`src/rtl/acumulador_sumas_if.sv`:
```
// rtl/acumulador_sumas_if.sv - sample, clear, read and status signals of the accumulator
`timescale 1ns/1ps
interface acumulador_sumas_if;
  logic       valid_in;
  logic [3:0] sum_in;
  logic [3:0] idx_in;
  logic       clr;
  logic       rd_req;
  logic [1:0] rd_idx;
  logic [7:0] acc_out;
  logic       acc_valid;
  logic [3:0] ovf;
  logic [7:0] sample_cnt;

  modport master (
    output valid_in, sum_in, idx_in, clr, rd_req, rd_idx,
    input  acc_out, acc_valid, ovf, sample_cnt
  );

  modport slave (
    input  valid_in, sum_in, idx_in, clr, rd_req, rd_idx,
    output acc_out, acc_valid, ovf, sample_cnt
  );
endinterface

```
`src/rtl/acumulador_sumas.sv`:
```
// rtl/acumulador_sumas.sv - four 8-bit bins fed by a two-stage sample pipeline with bypassed reads
// Build option ACUM_SATURATE_EN: overflowing bins saturate at 8'hFF instead of wrapping.
`timescale 1ns/1ps
module acumulador_sumas (
  input logic               clk,
  input logic               reset_L,
  acumulador_sumas_if.slave bus
);

  logic            s1_valid_q, s1_valid_d;
  logic [3:0]      s1_sum_q, s1_sum_d;
  logic [1:0]      s1_idx_q, s1_idx_d;
  logic [3:0][7:0] bin_q, bin_d;
  logic [3:0]      ovf_q, ovf_d;
  logic [7:0]      cnt_q, cnt_d;
  logic [7:0]      acc_out_q, acc_out_d;
  logic            acc_valid_q, acc_valid_d;

  logic [8:0]      sum9;
  logic [7:0]      upd_val;
  logic            unused_idx_hi;

  assign unused_idx_hi = ^bus.idx_in[3:2];

  assign sum9 = {1'b0, bin_q[s1_idx_q]} + {5'b0, s1_sum_q};

`ifdef ACUM_SATURATE_EN
  assign upd_val = sum9[8] ? 8'hFF : sum9[7:0];
`else
  assign upd_val = sum9[7:0];
`endif

  always_comb begin
    s1_valid_d = bus.valid_in;
    s1_sum_d   = s1_sum_q;
    s1_idx_d   = s1_idx_q;
    if (bus.valid_in) begin
      s1_sum_d = bus.sum_in;
      s1_idx_d = bus.idx_in[1:0];
    end
  end

  // clr discards the S2 commit at the same edge, including its count
  always_comb begin
    bin_d = bin_q;
    ovf_d = ovf_q;
    cnt_d = cnt_q;
    if (bus.clr) begin
      bin_d = '0;
      ovf_d = '0;
    end else if (s1_valid_q) begin
      bin_d[s1_idx_q] = upd_val;
      cnt_d           = cnt_q + 8'd1;
      if (sum9[8]) begin
        ovf_d[s1_idx_q] = 1'b1;
      end
    end
  end

  // Reads take next-state bins so a same-edge update or clear is visible
  always_comb begin
    acc_out_d   = acc_out_q;
    acc_valid_d = bus.rd_req;
    if (bus.rd_req) begin
      acc_out_d = bin_d[bus.rd_idx];
    end
  end

  always_ff @(posedge clk or negedge reset_L) begin
    if (!reset_L) begin
      s1_valid_q  <= 1'b0;
      s1_sum_q    <= '0;
      s1_idx_q    <= '0;
      bin_q       <= '0;
      ovf_q       <= '0;
      cnt_q       <= '0;
      acc_out_q   <= '0;
      acc_valid_q <= 1'b0;
    end else begin
      s1_valid_q  <= s1_valid_d;
      s1_sum_q    <= s1_sum_d;
      s1_idx_q    <= s1_idx_d;
      bin_q       <= bin_d;
      ovf_q       <= ovf_d;
      cnt_q       <= cnt_d;
      acc_out_q   <= acc_out_d;
      acc_valid_q <= acc_valid_d;
    end
  end

  assign bus.acc_out    = acc_out_q;
  assign bus.acc_valid  = acc_valid_q;
  assign bus.ovf        = ovf_q;
  assign bus.sample_cnt = cnt_q;

endmodule

```
`src/flat_wrapper.sv`:
```
// flat-port wrapper written by rule: the top's interface ports become plain ports
module acumulador_sumas_flat 
  (clk, reset_L, bus_valid_in, bus_sum_in, bus_idx_in, bus_clr, bus_rd_req, bus_rd_idx, bus_acc_out, bus_acc_valid, bus_ovf, bus_sample_cnt);
  acumulador_sumas_if bus_i ();
  input logic clk;
  input logic reset_L;
  input wire logic [$bits(bus_i.valid_in)-1:0] bus_valid_in;
  input wire logic [$bits(bus_i.sum_in)-1:0] bus_sum_in;
  input wire logic [$bits(bus_i.idx_in)-1:0] bus_idx_in;
  input wire logic [$bits(bus_i.clr)-1:0] bus_clr;
  input wire logic [$bits(bus_i.rd_req)-1:0] bus_rd_req;
  input wire logic [$bits(bus_i.rd_idx)-1:0] bus_rd_idx;
  output wire logic [$bits(bus_i.acc_out)-1:0] bus_acc_out;
  output wire logic [$bits(bus_i.acc_valid)-1:0] bus_acc_valid;
  output wire logic [$bits(bus_i.ovf)-1:0] bus_ovf;
  output wire logic [$bits(bus_i.sample_cnt)-1:0] bus_sample_cnt;
  assign bus_i.valid_in = bus_valid_in;
  assign bus_i.sum_in = bus_sum_in;
  assign bus_i.idx_in = bus_idx_in;
  assign bus_i.clr = bus_clr;
  assign bus_i.rd_req = bus_rd_req;
  assign bus_i.rd_idx = bus_rd_idx;
  assign bus_acc_out = bus_i.acc_out;
  assign bus_acc_valid = bus_i.acc_valid;
  assign bus_ovf = bus_i.ovf;
  assign bus_sample_cnt = bus_i.sample_cnt;
  acumulador_sumas u_core (.clk(clk), .reset_L(reset_L), .bus(bus_i));
endmodule
```
`config.mk`:
```
export PLATFORM = asap7
export DESIGN_NAME = acumulador_sumas_flat
export DESIGN_NICKNAME = d
export VERILOG_FILES = /design/src/rtl/acumulador_sumas_if.sv /design/src/rtl/acumulador_sumas.sv /design/src/flat_wrapper.sv
export SDC_FILE = /design/constraint.sdc
export NUM_CORES = 1
export LEC_CHECK = 0
export CORE_MARGIN = 2
export CORE_UTILIZATION = 55
export CORNER = TC
export DETAILED_ROUTE_END_ITERATION = 10
export DONT_BUFFER_PORTS = 1
export HOLD_SLACK_MARGIN = 10.0
export PLACE_DENSITY = 0.7
export SYNTH_ARGS = -nofsm -noshare
export SYNTH_HDL_FRONTEND = slang
export SYNTH_SLANG_ARGS = --single-unit
```
`constraint.sdc`:
```
# times in ps, capacitances in fF
create_clock -name clk -period 640 [get_ports clk]
set_input_delay 128 -clock clk [delete_from_list [all_inputs] [get_ports clk]]
set_output_delay 128 -clock clk [all_outputs]
set_load 1 [all_outputs]
```
* Word level (Yosys, flattened, before mapping) *
Index checks and enable logic that the tools add are counted.

cells by class
  add/sub/neg operators = 2
  order comparisons = 3
  multiplexer cells = 14
  bitwise gates (word level) = 2
  reductions and logical operators = 5

operators by type and width
  kind                 count
  $mux 32              2
  $bmux 8 s2           2
  $bwmux 32            1
  $mux 8               3
  $demux 8 s2          1
  $mux 4               3
  $add 8x4->9          1
  $add 8x1->8 const B  1
  $lt 2x3->1 const B   2
  $or 4x4->4           1
  $reduce_and 2->1     2
  $reduce_bool 2->1    2
  $demux 1 s2          1
  $ge 2x1->1 const B   1
  $logic_and 1x1->1    1
  $mux 1               1
  $not 1->1            1

word-level totals
  register bits = 60
  output and inout port bits = 21

* Logic depth before layout (Yosys ltp) *
Gate-level depths: netlist of the first run.

  word-level depth = 9
  depth in mapped cells = 15
  mapped depth without buffers = 11

* Least setup slack after synthesis of the first run *
No wires, ideal clock.

  path type = reg-to-reg
  start point = reg u_core.s1_idx_q[0]
  end point = reg u_core.acc_out_q[6] (netlist: u_core.bus.acc_out[6])
  data arrival time = 475.5 ps
  data required time = 619.8 ps
  setup slack = 144.4 ps
  cell stages (with the launch flop) = 16
  buffers on the path = 4
  path through = DFFASRHQNx1 > BUFx6f > BUFx2 > AND2x2 > AO211x2 > AO21x1 > FAx1 > BUFx2 > NAND2x1 > OA221x2 > OR5x1 > AO32x1 > BUFx6f > AOI211x1 > OA211x2 > OA31x2

RTL lines
  element                 line                    RTL
  start, declared         acumulador_sumas.sv:12  logic [1:0] s1_idx_q, s1_idx_d;
  start signal, assigned  acumulador_sumas.sv:82  s1_idx_q <= s1_idx_d;
  end signal, assigned    acumulador_sumas.sv:86  acc_out_q <= acc_out_d;
  end, declared           acumulador_sumas.sv:16  logic [7:0] acc_out_q, acc_out_d;

==> impl_results.md, run 1 <==
- Status: completed
- P per Cell Area: 4452 nW/um^2
- CP Data Required Time: 699 ps
- Largest net degree at the start of global routing: 61
- VDD IR max: ~2.7 mV
- Number of max-cap violations: 0
- Design Power: 0.2863 mW
- Most common flop cell mapped by yosys: DFFASRHQNx1
- Yosys warning count: 1
- Top Ports: 36
- H-tree depth: 3
- Critical Path AT: 620 ps
- 1st-iter DRT viols: between 150 and 200
- Cell Area, Synth: 60.67 sq um
- Layout area overhead: 5.985%
- M4 WL: 126 um
- Share of cells above drive strength 1: 0.2484
- I/O Buffers: 0
- Post-CTS setup buffer count: 0
- Gr ovfl total: 0
- 1st-pass router iterations: 4
- Die X: between 10 and 15 um
- Register area share after synthesis: 0.3749
- Syn_area_per_cell: roughly 0.14 sq um
- Crit Path Class: reg2reg
- Fin crit period: 560.4 ps
- Max Slew Vio Count: 0
- Count of final setup violators: 0
- Wire length on M2: 437 um
- WL M3: 642 um
- Yosys reg bits: 60
- Root Buffer Master: BUFx2
- Crit path max fanout: 17
- Hold_ws: approximately 37 ps
- Worst-skew pair later-pin latency: approximately 64 ps
- Total Wirelength: 1263 um
- DIE AREA: 210.3 sq um
- Worst-margin pin slew: between 100 and 150 ps
- Via-to-Cell Ratio: 7.501
- Placed wire-length estimate: 896.1 um
- Drc violations: 0
- CTS tree: done
- Core box area: 106.9 sq um
- Initial Utilization: 0.5674
- WL/cell: 2.276 um
- Post-CTS Hold Fix Bufs: 0
- P_leak: slightly above 40 nW
- Startpoint types: flip-flop
- Total Routing Usage GR: 0.07339
- Cell variety after synth: 40
- Hold crit path type: in2async
- First-pass GRT wire length: 1989 um
- R2R cell count: 11
- Post-route ant nets: 0
- Worst-path clk slew: 30 ps
- Clock Skew: ~6.6 ps
- Row Count: 38
- Final setup TNS: 0 ps
- Utilization after layout: 0.6013
- Vias: 4163
- Final Wtd Congestion: between 0.5 and 0.6
- Via count of the first global-routing pass: 3845
- Antenna cells: 0
- Placed Area: 62.74 sq um
- Share of synthesized registers carrying an async set or reset: 1.000
- Achievable Freq: 1.785 GHz
- Period utilization: 0.8756
- Post-CTS Resized: 0
- Final net count: 491
- CTS max path bufs: 2
- Die Ht: 14.50 um
- Sink Count: 60
- Design area: 64.30 sq um
- Crit. End Element: flip-flop
- Final hold vios: 0
- RSZ-0062 raised after global routing: no
- Synth Instances: 438
- Slew HR: 0.5991
- Clock buffer count from CTS: 9
[cell type report]
class,count,area (sq um)
timing repair buffer,3,0.2624
sequential,60,22.74
tap,76,2.216
inverter,50,2.202
fill,589,42.63
clock buffer,15,1.560
tie,60,2.624
multi-input combinational,291,32.69
[sequential cells by signal, indices dropped and copies added, names as in the netlist]
register and flops:
u_core.bus.ovf 4, u_core.bin_q 32, u_core.s1_valid_q 1, u_core.bus.acc_valid 1
u_core.s1_idx_q 2, u_core.bus.sample_cnt 8, u_core.s1_sum_q 4, u_core.bus.acc_out 8
[placed cells by master, fill, tap and decap left out, drive strengths merged, types with 8 or more instances in the layout]
cell type	n
AOI21	12
AO21	20
AND2	34
AND4	11
AND3	12
OR3	26
AO32	8
INV	50
XNOR2	11
NAND2	38
NOR2	28
BUF	18
AOI211	8
AO211	8
TIEHI	60
OA211	24
DFFASRHQN	60
[kinds of logic after synthesis]
kind of cell | after synthesis | synth area share
AND/OR/NAND/NOR | 171 | 0.2629
AO/OA/AOI/OAI | 106 | 0.2382
buffers and inverters | 86 | 0.08556
flip-flops | 60 | 0.3749
XOR/XNOR | 13 | 0.03437
adder cells (fa/ha/maj) | 1 | 0.003365
other | 1 | 0.0007210
[synthesized netlist by cell type, types with 2 or more instances]
library cell  number  share of area
AND2x2            33          0.048
AND3x1            12          0.017
AND4x1            11          0.019
AO211x2            8          0.031
AO21x1            19          0.027
AO22x1             2         0.0043
AO31x2             2         0.0077
AO32x1             8          0.015
AOI211x1           8          0.023
AOI21x1           12          0.023
AOI221x1           2         0.0067
BUFx2             31          0.037
BUFx3              2         0.0029
BUFx6f             2         0.0048
DFFASRHQNx1       60           0.37
INVx1             49          0.035
NAND2x1           38          0.055
NAND3x1            3         0.0079
NOR2x1            28          0.040
NOR3x1             5          0.013
OA211x2           24          0.046
OA21x2             4         0.0067
OA22x2             2         0.0048
OA31x2             6          0.022
OAI21x1            5         0.0096
OR2x2              4         0.0058
OR3x1             26          0.037
OR4x1              7          0.012
OR5x1              3         0.0058
XNOR2x2           11          0.029
XOR2x2             2         0.0053
[power breakdown]
part / switching [mW] / internal (mW) / total [mW]
logic: 0.0539 / 0.0430 / 0.0969
registers: 0.0122 / 0.0977 / 0.110
clock network: 0.0390 / 0.0404 / 0.0794
total: 0.105 / 0.181 / 0.286
[worst max-delay path: stages, from the launching register on]
cell         delay [ps]
DFFASRHQNx1          88
INVx2                52
AO211x2              41
AO21x1               29
FAx1                 60
NOR2x1               31
AOI221x1             30
OA31x2               53
AO32x1               58
AOI211x1             37
OA211x2              43
OA31x2               25
[worst paths after layout]
| path | startpoint | endpoint | slack, ps |
|---|---|---|---|
| min in group clk | bus_rd_req | u_core.bus.acc_valid$_DFF_PN0_ | 43 |
| worst max register to register | u_core.s1_idx_q[0]$_DFFE_PN0P_ | u_core.bus.acc_out[6]$_DFFE_PN0P_ | 80 |
| worst min register to register | u_core.bus.ovf[2]$_DFFE_PN0P_ | u_core.bus.ovf[2]$_DFFE_PN0P_ | 57 |
| worst min-delay path | reset_L | u_core.bin_q[0]$_DFF_PN0_ | 37 |
| worst max-delay path | u_core.s1_idx_q[0]$_DFFE_PN0P_ | u_core.bus.acc_out[6]$_DFFE_PN0P_ | 80 |
| max in group asynchronous | reset_L | u_core.bin_q[30]$_DFF_PN0_ | 577 |
[routing by layer]
metal,vias to the layer above,global-route usage,part of all wire
M1,1516,-,-
M2,2324,0.1546,0.35
M3,270,0.1537,0.51
M4,53,0.02129,0.10
M5,0,0.02694,0.044
M6,0,0,0
M7,-,0,0
[metrics by stage]
| stage | setup WS [ps] | std cells |
|---|---|---|
| after global routing | 61.95 | 555 |
| after global placement | 100.1 | 540 |
| after floorplan | 144.4 | 497 |
| after detailed placement | 88.66 | 540 |
| final | 79.62 | 555 |
| after CTS | 84.82 | 555 |
(Power assumes the default switching activity.)
==> run 2, diff against run 1 <==
--- a/config.mk
+++ b/config.mk
@@ -12,6 +12,7 @@
 export DONT_BUFFER_PORTS = 1
 export HOLD_SLACK_MARGIN = 10.0
 export PLACE_DENSITY = 0.7
+export RECOVER_POWER = 100
 export SYNTH_ARGS = -nofsm -noshare
 export SYNTH_HDL_FRONTEND = slang
 export SYNTH_SLANG_ARGS = --single-unit
==> run 2 against run 1 <==
Sequential power about the same. Die area unchanged. Wire length unchanged. Non-clock buffer count unchanged. Cell count unchanged. Flip-flop and latch count unchanged. Largest power group unchanged. Core utilization about the same. Global-route usage unchanged. Register-to-register slack about the same. Combinational power about the same. Via count unchanged.
==> impl_results.md, run 2 (same netlist as run 1, synthesis figures left out) <==
- Status: completed
- Placed Area: ~63 sq um
- Worst-margin pin slew: 128.3 ps
- Count of final setup violators: 0
- Final setup TNS: 0 ps
- Clock Skew: between 6 and 7 ps
- Fin crit period: 559.7 ps
- 1st-iter DRT viols: 156
- Final hold vios: 0
- Startpoint types: flip-flop
- Max Slew Vio Count: 0
- Slew HR: 0.5992
- Biggest register: u_core.bin_q
- Critical Path AT: 619 ps
- Post-CTS setup buffer count: 0
- Crit Path Class: reg2reg
- Worst R2R Start: u_core.s1_idx_q[0]$_DFFE_PN0P_
- Final Wtd Congestion: 0.5943
- Achievable Freq: ~1.8 GHz
- H-tree depth: 3
- Die X: 14.50 um
- Wire length on M2: 437 um
- CTS tree: done
- Final net count: around 500
- Layout area overhead: 5.937%
- Crit path max fanout: 17
- R2R cell count: 11
- Crit. End Element: flip-flop
- Post-route ant nets: 0
- Largest net degree at the start of global routing: a little over 60
- Worst-path clk slew: 30 ps
- Worst-path cell chain: INVx2, AO211x2, AO21x1, FAx1, NOR2x1, AOI221x1, OA31x2, AO32x1, AOI211x1, OA211x2, OA31x2
- Initial Utilization: 0.5674
- Drc violations: 0
- CTS max path bufs: 2
- Placed wire-length estimate: 896.1 um
- I/O Buffers: 0
- Antenna cells: 0
- R2R setup slack: 80 ps
- WL/cell: 2.276 um
- P per Cell Area: about 4500 nW/um^2
- Number of max-cap violations: 0
- Clock buffer count from CTS: 9
- CP Data Required Time: between 600 and 700 ps
- Critical-path top delay cell: DFFASRHQNx1
- RSZ-0062 raised after global routing: no
- WL M3: 642 um
- FF-to-FF End: u_core.bus.acc_out[6]$_DFFE_PN0P_
- Via count of the first global-routing pass: a little under 4000
- Top Ports: 36
- M4 WL: 126 um
- Via-to-Cell Ratio: 7.501
- Filler Cell Count: 590
- Most frequent cells in the layout: 60 x DFFASRHQNx1, 60 x TIEHIx1, 49 x INVx1
- Root Buffer Master: BUFx2
- DIE AREA: about 210 sq um
- Post-CTS Hold Fix Bufs: 0
- First-pass GRT wire length: 1989 um
- Share of cells above drive strength 1: 0.2484
- Die Ht: 14.50 um
- Max reg flops: 32
- Worst-skew pair later-pin latency: 64 ps
- Core box area: 106.9 sq um
- Gr ovfl total: 0
- Vias: 4163
- Hold crit path type: in2async
- CP most frequent cell: OA31x2
- Multi-input combinational cell area: between 30 and 40 sq um
- Total Routing Usage GR: 0.07339
- Crit-path max cell delay: a little under 90 ps
- Sink Count: 60
- Row Count: 38
- 1st-pass router iterations: 4
- Register Area: 22.74 sq um
- Design area: 64.27 sq um
- Period utilization: 0.8746
- P_leak: 40.22 nW
- Post-CTS Resized: 0
- Total Wirelength: roughly 1300 um
- VDD IR max: 2.697 mV
-- run 2: cell count changes in the layout (fill, tap and decap cells not counted) --
| cell | change |
|---|---|
| BUFx2 | +2 |
| BUFx3 | -2 |
-- run 2: area by class of cell --
cell class,instances,share of cell area
multi-input cells,291,0.5086
well taps,76,0.03448
tie cells,60,0.04083
clock buffers,15,0.02427
repair buffers,3,0.003630
inverters,50,0.03426
flip-flops and latches,60,0.3539
-- run 2: metal layers --
metal  global-route usage  share of wire  vias up
M7                      0              0        -
M6                      0              0        0
M5                0.02694          0.044        0
M4                0.02129           0.10       53
M3                 0.1537           0.51      270
M2                 0.1546           0.35     2324
M1                      -              -     1516
-- run 2: worst max-delay path, delay by kind of cell (launching register included) --
family                   cells  cell delay [ps]
adder cells (fa/ha/maj)      1               60
AO/OA/AOI/OAI                8              316
flip-flops                   1               87
buffers and inverters        1               52
AND/OR/NAND/NOR              1               31
-- run 2: report_power, final --
| group | switching [mW] | internal (mW) |
|---|---|---|
| Combinational | 0.0539 | 0.0429 |
| Sequential | 0.0122 | 0.0977 |
| Clock | 0.0390 | 0.0404 |
| Total | 0.105 | 0.181 |
-- run 2: worst max-delay path by stage --
stage                                              start                           endpoint  slack [ps]  depth (start not counted)
after CTS                 u_core.s1_idx_q[0]$_DFFE_PN0P_  u_core.bus.acc_out[6]$_DFFE_PN0P_          85                         11
after global routing      u_core.s1_idx_q[0]$_DFFE_PN0P_  u_core.bus.acc_out[6]$_DFFE_PN0P_          63                         11
after global placement    u_core.s1_idx_q[0]$_DFFE_PN0P_  u_core.bus.acc_out[6]$_DFFE_PN0P_         100                         11
after detailed placement  u_core.s1_idx_q[0]$_DFFE_PN0P_  u_core.bus.acc_out[6]$_DFFE_PN0P_          89                         11
final                     u_core.s1_idx_q[0]$_DFFE_PN0P_  u_core.bus.acc_out[6]$_DFFE_PN0P_          80                         11
after floorplan           u_core.s1_idx_q[0]$_DFFE_PN0P_  u_core.bus.acc_out[6]$_DFFE_PN0P_         144                         15
-- run 2: per-stage QoR --
stage | total power, mW | utilization | setup slack [ps] | instances | hold slack, ps
floorplan | 0.2057 | - | 144.4 | 497 | 56.38
global placement | 0.2077 | 0.5867 | 100.1 | 540 | 57.61
detailed placement | 0.2093 | 0.5867 | 88.66 | 540 | 58.39
CTS | 0.2871 | 0.6013 | 84.82 | 555 | 34.94
global route | 0.2969 | 0.6010 | 62.60 | 555 | 28.93
finish | 0.2861 | 0.6010 | 80.26 | 555 | 37.07
